$ cat config.mk
export PLATFORM = asap7
export DESIGN_NAME = sr_latch_driver
export DESIGN_NICKNAME = d
export VERILOG_FILES = /design/src/rtl/sr_latch_driver.sv
export SDC_FILE = /design/constraint.sdc
export NUM_CORES = 1
export LEC_CHECK = 0
export BUFFER_PORTS_ARGS = -buffer_cell BUFx2_ASAP7_75t_R
export CAP_MARGIN = 10
export CORE_ASPECT_RATIO = 1.1
export CORE_MARGIN = 1.5
export CORE_UTILIZATION = 53
export CORNER = BC
export CTS_BUF_LIST = BUFx4_ASAP7_75t_R
export DETAILED_ROUTE_END_ITERATION = 7
export GPL_TIMING_DRIVEN = 0
export PLACE_DENSITY = 0.88
export SYNTH_ARGS = -nofsm -noshare
export SYNTH_HDL_FRONTEND = slang
export SYNTH_SLANG_ARGS = --single-unit
$ cat constraint.sdc
# times in ps, capacitances in fF
create_clock -name clk -period 130 [get_ports clk]
set_input_delay 26 -clock clk [delete_from_list [all_inputs] [get_ports clk]]
set_output_delay 26 -clock clk [all_outputs]
set_load 2 [all_outputs]
$ cat src/rtl/sr_latch_driver.sv
`default_nettype none
// +--------------------------------------------------------------------------+
// | Module      : sr_latch_driver                                            |
// | Description : Write driver for an external active-low SR latch. A write  |
// |               request pulses exactly one of S/R low for PULSE_W cycles,  |
// |               waits SETTLE cycles, then compares the synchronized latch  |
// |               outputs against the written value and reports done/err.    |
// | Revision    : 1.0  initial release                                       |
// +--------------------------------------------------------------------------+
// | Ports                                                                    |
// |   clk        in   single clock, rising edge                              |
// |   rst        in   synchronous active-high reset                          |
// |   req_valid  in   write request present                                  |
// |   req_bit    in   value to store (1 = Q high)                            |
// |   req_ready  out  request can be accepted this cycle                     |
// |   S          out  active-low latch input, low drives Q=0                 |
// |   R          out  active-low latch input, low drives Q=1                 |
// |   Q          in   latch true output (asynchronous)                       |
// |   Qbar       in   latch complement output (asynchronous)                 |
// |   done       out  one-cycle pulse, write verified                        |
// |   err        out  one-cycle pulse, readback mismatch                     |
// |   inv        out  registered flag, synchronized Q equals Qbar            |
// +--------------------------------------------------------------------------+
module sr_latch_driver #(
  parameter int PULSE_W = 2,   // cycles S or R is held low, 1..15
  parameter int SETTLE  = 3    // idle cycles before readback, 2..15
) (
  input  logic clk,
  input  logic rst,
  input  logic req_valid,
  input  logic req_bit,
  output logic req_ready,
  output logic S,
  output logic R,
  input  logic Q,
  input  logic Qbar,
  output logic done,
  output logic err,
  output logic inv
);

  typedef enum logic [1:0] {
    ST_IDLE   = 2'd0,
    ST_PULSE  = 2'd1,
    ST_SETTLE = 2'd2,
    ST_CHECK  = 2'd3
  } state_t;

  // Counters are loaded with (length - 1) on state entry and leave the state
  // when they reach zero, so each state lasts exactly its configured length.
  localparam logic [3:0] PULSE_LOAD  = 4'(PULSE_W - 1);
  localparam logic [3:0] SETTLE_LOAD = 4'(SETTLE - 1);

  state_t     state;
  state_t     next_state;
  logic [3:0] cnt;
  logic [3:0] next_cnt;
  logic       wr_bit;
  logic       next_bit;
  logic       q_meta;
  logic       q_sync;
  logic       qb_meta;
  logic       qb_sync;
  logic       check_ok;

  // Next-state, counter and captured-bit logic.
  always_comb begin
    next_state = state;
    next_cnt   = cnt;
    next_bit   = wr_bit;
    check_ok   = (q_sync == wr_bit) && (qb_sync == ~wr_bit);
    case (state)
      ST_IDLE: begin
        // req_ready is registered and held low in the first cycle after
        // reset, so gating on it keeps that cycle from accepting.
        if (req_valid && req_ready) begin
          next_bit   = req_bit;
          next_state = ST_PULSE;
          next_cnt   = PULSE_LOAD;
        end
      end
      ST_PULSE: begin
        if (cnt == 4'd0) begin
          next_state = ST_SETTLE;
          next_cnt   = SETTLE_LOAD;
        end else begin
          next_cnt = cnt - 4'd1;
        end
      end
      ST_SETTLE: begin
        if (cnt == 4'd0) begin
          next_state = ST_CHECK;
        end else begin
          next_cnt = cnt - 4'd1;
        end
      end
      ST_CHECK: begin
        next_state = ST_IDLE;
        next_cnt   = 4'd0;
      end
      default: begin
        next_state = ST_IDLE;
        next_cnt   = 4'd0;
      end
    endcase
  end

  // State register plus all registered outputs. S/R are decoded from the
  // next state so the latch pulse starts in the cycle right after the accept
  // edge, while still coming straight out of flops. Only one of them can be
  // low because both depend on the same next_bit with opposite polarity.
  always_ff @(posedge clk) begin
    if (rst) begin
      state     <= ST_IDLE;
      cnt       <= 4'd0;
      wr_bit    <= 1'b0;
      q_meta    <= 1'b0;
      q_sync    <= 1'b0;
      qb_meta   <= 1'b0;
      qb_sync   <= 1'b0;
      S         <= 1'b1;
      R         <= 1'b1;
      req_ready <= 1'b0;
      done      <= 1'b0;
      err       <= 1'b0;
      inv       <= 1'b0;
    end else begin
      state     <= next_state;
      cnt       <= next_cnt;
      wr_bit    <= next_bit;
      q_meta    <= Q;
      q_sync    <= q_meta;
      qb_meta   <= Qbar;
      qb_sync   <= qb_meta;
      S         <= ~((next_state == ST_PULSE) && !next_bit);
      R         <= ~((next_state == ST_PULSE) && next_bit);
      req_ready <= (next_state == ST_IDLE);
      done      <= (state == ST_CHECK) && check_ok;
      err       <= (state == ST_CHECK) && !check_ok;
      inv       <= (q_sync == qb_sync);
    end
  end

endmodule
`default_nettype wire
==> summary.txt, run 1 <==
Synthesis
  – Sequential fraction of the synthesis area: 0.421
  – Synth Flop Type: DFFHQNx1
  – Yosys top cell area share: 0.421
  – Leading area contributor after synthesis: DFFHQNx1
  – Syn Nets: 98
  – Syn Inst Count: 92
  – Largest cells by area after synthesis: DFFHQNx1 (42%), AND2x2 (7.4%), AO21x1 (5.9%)
  – Synth async-reset ratio: 0
  – Mapped Area: around 12 um^2
  – Library cells used by synthesis: 28
  – Syn avg cell area: between 0.1 and 0.15 um^2
  – Number of synthesized register bits: 17
  – Synth warn: 1

Worst setup path
  – CP Capture Type: register
  – Arrival @ worst endpoint: 170 ps
  – R2r setup slk: -7 ps
  – Worst Path Max Fanout: 7
  – Worst setup SP type: register
  – Worst EP required: about 160 ps
  – WS Path Type: register to register

Clock tree
  – Inserted Clock Buffers: 3
  – Clock-pin slew on the worst setup and hold paths: about 16 ps
  – CTS H-tree lvls: 1
  – CTS Sinks: 17
  – CTS tree: built
  – Clock Path Buffers: 2
  – CTS root buffer: BUFx4
  – Clock Latency Late Sink: about 38 ps

Global route
  – GRT Total Usage: 0.0476
  – Largest net degree at the start of global routing: 11
  – Vias in the first global route: about 850
  – Gr ovfl total: 0
  – First-pass GRT wire length: 360 um

Die
  – Die area: just under 60 um^2
  – Core Region: slightly above 20 um^2
  – Initial Util: 0.579
  – Cell Rows: 17
  – Die Y: between 7 and 8 um
  – DIE WIDTH: ~7.5 um
  – I/O pin count: 12

Final layout
  – Most flops, register: cnt
  – Number of diodes: 0
  – Area Overhead vs Synth: 32.1%
  – Design area: between 15 and 20 um^2
  – Nets: around 130
  – Core Util, Final: 0.765
  – Non-Filler Instances: 156
  – Largest register FFs: 4
  – Share of layout cells above drive strength 1: 0.508
  – Largest registers: cnt x4, state x2

STA
  – Fmax: 7.28 GHz
  – Worst-margin pin slew: approximately 47 ps
  – RSZ-0062 raised after global routing: yes
  – Final setup margin: -7.29 ps
  – Slew Limit Fails: 0
  – Final Hold Fails: 0
  – Rel. slew slack: 0.852
  – Worst Skew: 1.57 ps
  – Setup violators final: 10
  – Period utilization: 1.06
  – Smallest hold slack: between 6 and 7 ps
  – Min Tclk post-route: about 140 ps

Route
  – Drt first pass iters: 3
  – DRT M2 WL: ~88 um
  – M4 Routed Length: 13 um
  – DRT antenna net count: 0
  – M3 WL: around 110 um
  – Top sig layer: M5
  – DRC viols: 0
  – Vias: 839
  – Initial DRC count: 13
  – Mean routed wirelength per cell: about 1.4 um
  – Vias per std cell: roughly 5.4
  – Post-Route WL: 215 um

Placed design
  – Placed Instance Area: between 10 and 15 um^2
  – Port Buffer Count: 10
  – Placed insts: 136
  – GPL Wtd Cong: 0.497
  – Hpwl dp: ~130 um

Pwr
  – Power per Cell Area: about 68000 nW/um^2
  – Leakage: 10.7 nW
  – Worst VDD drop: between 20 and 25 mV

Outcome
  – Failing checks: setup timing
  – Status: finished, violations left

Min path
  – Worst min-delay path category: primary input to register

Run
  – Maxcap violations: 0
==> worst max-delay path: stages, from the launching register on <==
cell and delay [ps]:
DFFHQNx1 43, AND4x2 37, OR3x1 14, AND5x1 25, AO21x2 13
==> cells in the mapped netlist (2+ instances only) <==
master,count
OA211x2,2
OR3x1,4
BUFx6f,2
INVx2,2
OA21x2,2
AND2x2,10
AO21x1,8
AND4x1,3
DFFHQNx1,17
NOR2x1,6
NAND2x1,2
AND5x1,2
INVx1,15
OR3x2,2
OR2x2,2
==> cell families after synthesis <==
group / after synthesis / share of synthesized area
compound gates: 19 / 0.183
xor+xnor: 1 / 0.0136
simple gates: 35 / 0.281
flops: 17 / 0.421
buf+inv: 20 / 0.100
==> area by class of cell <==
type,instances,area (um^2)
inverter,17,0.831
clock inverter,1,0.0583
clock buffer,3,0.306
sequential,17,4.97
fill,80,4.78
timing repair buffer,26,2.19
tap,34,0.991
buffer,3,0.437
multi-input combinational,55,5.76
==> metal layers <==
layer / GRT usage / up-vias
M7: 0 / -
M2: 0.0901 / 432
M4: 0.0171 / 7
M1: - / 365
M5: 0.0228 / 0
M3: 0.101 / 35
M6: 0 / 0
==> path summary, 6_finish.rpt <==
path	startpoint	endpoint	cells past startpoint
worst max-delay path	cnt[0]$_SDFFE_PP0P_	cnt[1]$_SDFFE_PP0P_	4
worst min-delay path	rst	req_ready$_SDFF_PP0_	3
worst max register to register	cnt[0]$_SDFFE_PP0P_	cnt[1]$_SDFFE_PP0P_	4
worst min register to register	qb_meta$_SDFF_PP0_	qb_sync$_SDFF_PP0_	1
==> cells in the final DEF, fill, tap and decap left out, types with 2 or more instances in the layout <==
master / count
BUFx4: 3
AO21x1: 7
INVx1: 13
AND2x2: 9
BUFx6f: 4
AND5x1: 2
OR2x2: 2
AND4x1: 3
OR3x2: 2
OR3x1: 4
BUFx3: 12
OA211x2: 2
BUFx2: 12
OA21x2: 2
INVx2: 4
AO21x2: 2
NOR2x1: 6
DFFHQNx1: 16
==> repair_timing <==
item / 4_1_cts / 5_1_grt
endpoints found under the setup margin: 9 / 10
hold buffers: 3 / 0
setup buffers: 9 / 3
hold endpoints to repair: 6 / 0
gates resized for setup: 4 / 6
pin swaps: 5 / 5
cloned: 1 / 0
==> where the power goes <==
group | leakage [nW] | switching (mW) | total, mW | internal [mW]
clock network | 0.261 | 0.0662 | 0.124 | 0.0579
registers | 2.73 | 0.0379 | 0.329 | 0.291
logic | 7.73 | 0.283 | 0.603 | 0.320
total | 10.7 | 0.387 | 1.06 | 0.669
==> per-stage QoR <==
stage	setup slack [ps]	TNS, ps	power (mW)
detailed placement	-15.9	-72.8	0.800
global route	-10.1	-67.4	1.08
global placement	-15.1	-65.9	0.794
finish	-7.29	-42.0	1.06
floorplan	-11.1	-31.1	0.749
CTS	-7.25	-36.3	1.01
(Power assumes the default switching activity.)
==> run 2, diff against run 1 <==
==> constraint.sdc (replaced) <==
# times in ps, capacitances in fF
create_clock -name clk -period 130 [get_ports clk]
set_input_delay 13 -clock clk [delete_from_list [all_inputs] [get_ports clk]]
set_output_delay 13 -clock clk [all_outputs]
set_load 2 [all_outputs]
==> run 2 against run 1 <==
  * Critical path type unchanged
  * Total power down 0.68%
  * Sequential share of layout area down 0.21 points
  * Count of clock-buffer cells in the layout unchanged
  * The run still ends with setup timing unresolved
  * Fmax down 3.3%
  * Critical path depth unchanged
  * Design area up 0.66%
  * Via count up 10%
  * Critical endpoint unchanged
==> summary.txt, run 2 (synthesis results as in run 1) <==
STA
  – Final setup margin: -12.0 ps (-4.67 ps)
  – RSZ-0062 raised after global routing: yes
  – Min Tclk post-route: 142 ps (+4.67 ps)
  – Final Hold Fails: 0 (unchanged)
  – Rel. slew slack: 0.843 (-0.00850)
  – Worst Skew: 1.66 ps (+0.0894 ps)
  – Setup violators final: 9 (-1)
  – Slew Limit Fails: 0 (unchanged)
  – Period utilization: 1.09 (+0.0360)
  – Worst-margin pin slew: 50.1 ps (+2.72 ps)
  – Fmax: 7.04 GHz (-3.3%)

Final layout
  – Largest registers: cnt x4, state x2
  – Largest register FFs: 4 (unchanged)
  – Share of layout cells above drive strength 1: 0.508 (about the same)
  – Core Util, Final: 0.770 (+0.00502)
  – Number of diodes: 0 (unchanged)
  – Nets: 131 (+1.6%)
  – Design area: 15.6 um^2 (+0.66%)
  – Most frequent cells in the layout: DFFHQNx1 (16), BUFx2 (16), INVx1 (14), BUFx3 (10), AND2x2 (9)
  – Area Overhead vs Synth: 33.0%
  – Filler cells: 82 (+2.5%)
  – Most flops, register: cnt

Worst setup path
  – Worst Path Max Fanout: 7 (unchanged)
  – CP Cell Sequence: AND4x2 > OR3x1 > AND5x1 > AO21x2
  – CP Capture Type: register
  – R2r setup slk: -12 ps (-5 ps)
  – Arrival @ worst endpoint: 174 ps (+5 ps)
  – Worst-path cell with the longest stage delay: DFFHQNx1
  – Worst EP required: 162 ps (about the same)
  – Worst setup SP type: register
  – WS Path Type: register to register
  – Slowest stage delay, CP: 44 ps (about the same)

Route
  – Vias: 923 (+10%)
  – DRT M2 WL: 86 um (-2.3%)
  – Drt first pass iters: 2 (-1)
  – DRT antenna net count: 0 (unchanged)
  – Mean routed wirelength per cell: 1.43 um (+3.8%)
  – Vias per std cell: 5.84 (+8.6%)
  – Post-Route WL: 226 um (+5.1%)
  – M4 Routed Length: 20 um (+54%)
  – Top sig layer: M5
  – M3 WL: 111 um (+4.7%)
  – DRC viols: 0 (unchanged)
  – Initial DRC count: 34 (+21)

Clock tree
  – Clock-pin slew on the worst setup and hold paths: 15 ps (about the same)
  – Clock Latency Late Sink: 38 ps (about the same)
  – CTS tree: built
  – Inserted Clock Buffers: 3 (unchanged)
  – CTS H-tree lvls: 1 (unchanged)
  – CTS Sinks: 17 (unchanged)
  – Clock Path Buffers: 2 (unchanged)
  – CTS root buffer: BUFx4

Pwr
  – Net Sw Frac: 0.369 (+0.00262)
  – Leakage: 10.8 nW (+0.28%)
  – Internal cell power: 0.661 mW (-1.1%)
  – Power per Cell Area: 67000 nW/um^2 (-1.3%)
  – Worst VDD drop: 22.5 mV (-1.3%)
  – Total power: 1.05 mW (-0.68%)
  – Clk pwr share: 0.117 (about the same)
  – Comb pwr share: 0.569 (-0.002)
  – Net switching power: 0.387 mW (about the same)
  – Flop pwr share: 0.314 (+0.003)

Die
  – Cell Rows: 17 (unchanged)
  – DIE WIDTH: 7.49 um (unchanged)
  – I/O pin count: 12 (unchanged)
  – Core Region: 20.3 um^2 (unchanged)
  – Die area: 59.5 um^2 (unchanged)
  – Die Y: 7.94 um (unchanged)
  – Initial Util: 0.579 (unchanged)

Global route
  – Gr ovfl total: 0 (unchanged)
  – First-pass GRT wire length: 353 um (-1.9%)
  – Largest net degree at the start of global routing: 11 (unchanged)
  – GRT Total Usage: 0.0459 (-0.00170)
  – Vias in the first global route: 855 (+0.71%)

Outcome
  – Failing checks: setup timing
  – Status: finished, violations left

Placed design
  – Placed Instance Area: 13.6 um^2 (unchanged)
  – Port Buffer Count: 10 (unchanged)
  – GPL Wtd Cong: 0.497 (unchanged)
  – Hpwl dp: 134 um (unchanged)

Min path
  – Worst min-delay path category: primary input to register

Run
  – Maxcap violations: 0 (unchanged)
==> run 2: cell type report <==
| type | count | area [um^2] | share of cell area |
|---|---|---|---|
| clock inverter | 1 | 0.0583 | 0.00373 |
| buffer | 3 | 0.437 | 0.0280 |
| sequential | 17 | 4.97 | 0.318 |
| tap | 34 | 0.991 | 0.0634 |
| inverter | 17 | 0.816 | 0.0522 |
| timing repair buffer | 28 | 2.30 | 0.147 |
| multi-input combinational | 55 | 5.76 | 0.368 |
| clock buffer | 3 | 0.306 | 0.0196 |
==> run 2: path summary, 6_finish.rpt <==
kind	depth (start not counted)	to	from
max	4	cnt[1]$_SDFFE_PP0P_	cnt[0]$_SDFFE_PP0P_
max reg2reg	4	cnt[1]$_SDFFE_PP0P_	cnt[0]$_SDFFE_PP0P_
min reg2reg	1	qb_sync$_SDFF_PP0_	qb_meta$_SDFF_PP0_
min	3	S$_SDFF_PP1_	req_bit
==> run 2: per-layer routing <==
metal  vias up  global-route usage
M7           -                   0
M5           0              0.0228
M4          11              0.0150
M6           0                   0
M1         369                   -
M2         479              0.0907
M3          64              0.0948
==> run 2: worst max-delay path: cells and delay by family (launching register included) <==
family | cells | cell delay [ps]
AO/OA/AOI/OAI | 1 | 13
flip-flops | 1 | 44
AND/OR/NAND/NOR | 3 | 78
==> run 2: what timing repair did <==
item / CTS / global route
setup buffers: 8 / 3
setup endpoints to repair: 8 / 9
gates cloned: 1 / 0
endpoints found under the hold margin: 8 / 0
gates resized for setup: 3 / 5
hold buffers: 6 / 0
pin swaps: 5 / 5
==> run 2: power by group through the flow <==
stage | Sequential (mW) | Clock (mW) | Combinational [mW]
CTS | 0.326 | 0.124 | 0.552
floorplan | 0.337 | 0 | 0.412
global placement | 0.340 | 0 | 0.454
detailed placement | 0.341 | 0 | 0.459
global route | 0.331 | 0.130 | 0.613
finish | 0.329 | 0.123 | 0.596
==> run 2: through the flow <==
stage	hold slack [ps]	worst slack (ps)	setup TNS (ps)	std cells
floorplan	15.2	-11.1	-31.1	92
global placement	23.0	-15.1	-65.9	136
detailed placement	23.0	-15.9	-72.8	136
CTS	3.66	-7.25	-32.1	155
global route	3.96	-13.4	-65.3	158
finish	3.95	-12.0	-48.0	158
==> run 3, diff against run 2 <==
--- a/config.mk
+++ b/config.mk
@@ -7,7 +7,7 @@
 export LEC_CHECK = 0
 export BUFFER_PORTS_ARGS = -buffer_cell BUFx2_ASAP7_75t_R
 export CAP_MARGIN = 10
-export CORE_ASPECT_RATIO = 1.1
+export CORE_ASPECT_RATIO = 0.8
 export CORE_MARGIN = 1.5
 export CORE_UTILIZATION = 53
 export CORNER = BC
==> run 3 against run 2 <==
  * First-iteration DRC count is 44% lower
  * Largest cell class unchanged
  * Total power up 0.21%
  * The run still ends with setup timing unresolved
  * Worst setup slack improved by 5.4 ps
  * Count of clock-buffer cells in the layout increased by 1
==> summary.txt, run 3 (synthesis results as in run 1) <==
Outcome
  – Status: finished, violations left
  – Failing checks: setup timing

Global route
  – Largest net degree at the start of global routing: 11 (unchanged)
  – GRT Total Usage: 0.0490 (+0.00306)
  – Gr ovfl total: 0 (unchanged)
  – First-pass GRT wire length: 370 um (+4.8%)
  – Vias in the first global route: 866 (+1.3%)

Final layout
  – Most flops, register: cnt
  – Largest registers: cnt x4, state x2
  – Most frequent cells in the layout: DFFHQNx1 (16), BUFx2 (16), INVx1 (14), AND2x2 (9), BUFx3 (8)
  – Multi-input logic area: 5.77 um^2 (+0.25%)
  – Filler cells: 105 (+28%)
  – Number of diodes: 0 (unchanged)
  – Nets: 129 (-1.5%)
  – Largest register FFs: 4 (unchanged)
  – Register area: 4.97 um^2 (unchanged)
  – Area Overhead vs Synth: 31.2%
  – Share of layout cells above drive strength 1: 0.508 (about the same)
  – Non-Filler Instances: 152 (-3.8%)

Die
  – DIE WIDTH: 8.27 um (+10%)
  – Cell Rows: 15 (-2)
  – I/O pin count: 12 (unchanged)
  – Die area: 59.6 um^2 (+0.24%)
  – Die Y: 7.21 um (-9.2%)
  – Initial Util: 0.555 (-0.0243)
  – Core Region: 21.2 um^2 (+4.4%)

Route
  – Post-Route WL: 227 um (+0.44%)
  – Drt first pass iters: 2 (unchanged)
  – DRC viols: 0 (unchanged)
  – M3 WL: 110 um (-0.90%)
  – DRT M2 WL: 86 um (unchanged)
  – DRT antenna net count: 0 (unchanged)
  – M4 Routed Length: 19 um (-5.0%)
  – Mean routed wirelength per cell: 1.49 um (+4.4%)
  – Vias per std cell: 5.98 (+2.4%)
  – Initial DRC count: 19 (-44%)
  – Vias: 909 (-1.5%)

Clock tree
  – CTS Sinks: 17 (unchanged)
  – Inserted Clock Buffers: 3 (unchanged)
  – Clock Path Buffers: 2 (unchanged)
  – Clock Latency Late Sink: 38 ps (about the same)
  – CTS H-tree lvls: 1 (unchanged)
  – CTS tree: built
  – Clock-pin slew on the worst setup and hold paths: 15 ps (about the same)
  – CTS root buffer: BUFx4

Worst setup path
  – R2r setup slk: -7 ps (+5 ps)
  – Arrival @ worst endpoint: 174 ps (about the same)
  – WS Path Type: register to register
  – CP Capture Type: register
  – Worst EP required: 168 ps (+5 ps)
  – Worst setup SP type: register
  – Worst Path Max Fanout: 7 (unchanged)

STA
  – Setup_tns: -30.8 ps (+17.1 ps)
  – Final setup margin: -6.58 ps (+5.38 ps)
  – Worst Skew: 1.74 ps (+0.0827 ps)
  – Setup violators final: 9 (unchanged)
  – Smallest hold slack: 3.61 ps (-0.340 ps)
  – Period utilization: 1.05 (-0.0414)
  – RSZ-0062 raised after global routing: yes
  – Rel. slew slack: 0.858 (+0.0142)
  – Final Hold Fails: 0 (unchanged)
  – Worst-margin pin slew: 45.6 ps (-4.55 ps)
  – Min Tclk post-route: 137 ps (-5.38 ps)
  – Fmax: 7.32 GHz (+3.9%)
  – Slew Limit Fails: 0 (unchanged)

Pwr
  – Power per Cell Area: 68000 nW/um^2 (+1.5%)
  – Leakage: 10.6 nW (-1.6%)
  – Worst VDD drop: 32.6 mV (+45%)

Placed design
  – GPL Wtd Cong: 0.470 (-5.5%)
  – Hpwl dp: 147 um (+10%)
  – Placed insts: 132 (-2.9%)
  – Port Buffer Count: 10 (unchanged)

Min path
  – Worst min-delay path category: primary input to register

Run
  – Maxcap violations: 0 (unchanged)
run 3: report_power, final:
part           switching (mW)  internal [mW]
registers              0.0379          0.291
clock network          0.0632         0.0735
logic                   0.277          0.308
total                   0.378          0.673
run 3: layout make-up:
| class | instances | share of cell area |
|---|---|---|
| Timing Repair Buffer | 26 | 0.140 |
| Sequential cell | 17 | 0.322 |
| Tap cell | 30 | 0.0567 |
| Buffer | 3 | 0.0283 |
| Inverter | 17 | 0.0529 |
| Clock buffer | 4 | 0.0264 |
| Multi-Input combinational cell | 55 | 0.374 |
run 3: stage by stage:
| step | setup WS (ps) | area, um^2 | power [mW] | utilization |
|---|---|---|---|---|
| 2_1_floorplan | -11.1 | 11.9 | 0.749 | - |
| 3_3_place_gp | -15.2 | 13.5 | 0.794 | 0.636 |
| 3_5_place_dp | -16.3 | 13.5 | 0.803 | 0.636 |
| 4_1_cts | -6.15 | 15.3 | 1.03 | 0.722 |
| 5_1_grt | -9.96 | 15.4 | 1.08 | 0.728 |
| 6_report | -6.58 | 15.4 | 1.05 | 0.728 |
run 3: per-layer routing:
layer / GRT usage / part of all wire / up-vias
M2: 0.102 / 0.38 / 463
M4: 0.0104 / 0.084 / 7
M5: 0.0247 / 0.040 / 0
M1: - / - / 365
M7: 0 / 0 / -
M3: 0.100 / 0.48 / 74
M6: 0 / 0 / 0
run 3: repair_timing:
item	4_1_cts	5_1_grt
endpoints found under the hold margin	8	0
setup buffers	8	1
pin swaps	6	7
endpoints found under the setup margin	8	9
gates resized for setup	6	2
hold buffers	6	0
cloned	1	0
run 3: critical path, stage by stage (launching register included):
cell	delay, ps
DFFHQNx1	42
AND4x2	37
NOR2x1	9
OA211x2	26
OR3x2	22
run 3: final timing paths:
path	start	end	cells after the start
max	cnt[3]$_SDFFE_PP0P_	cnt[0]$_SDFFE_PP0P_	4
max reg2reg	cnt[3]$_SDFFE_PP0P_	cnt[0]$_SDFFE_PP0P_	4
min	req_bit	S$_SDFF_PP1_	3
min reg2reg	qb_meta$_SDFF_PP0_	qb_sync$_SDFF_PP0_	1
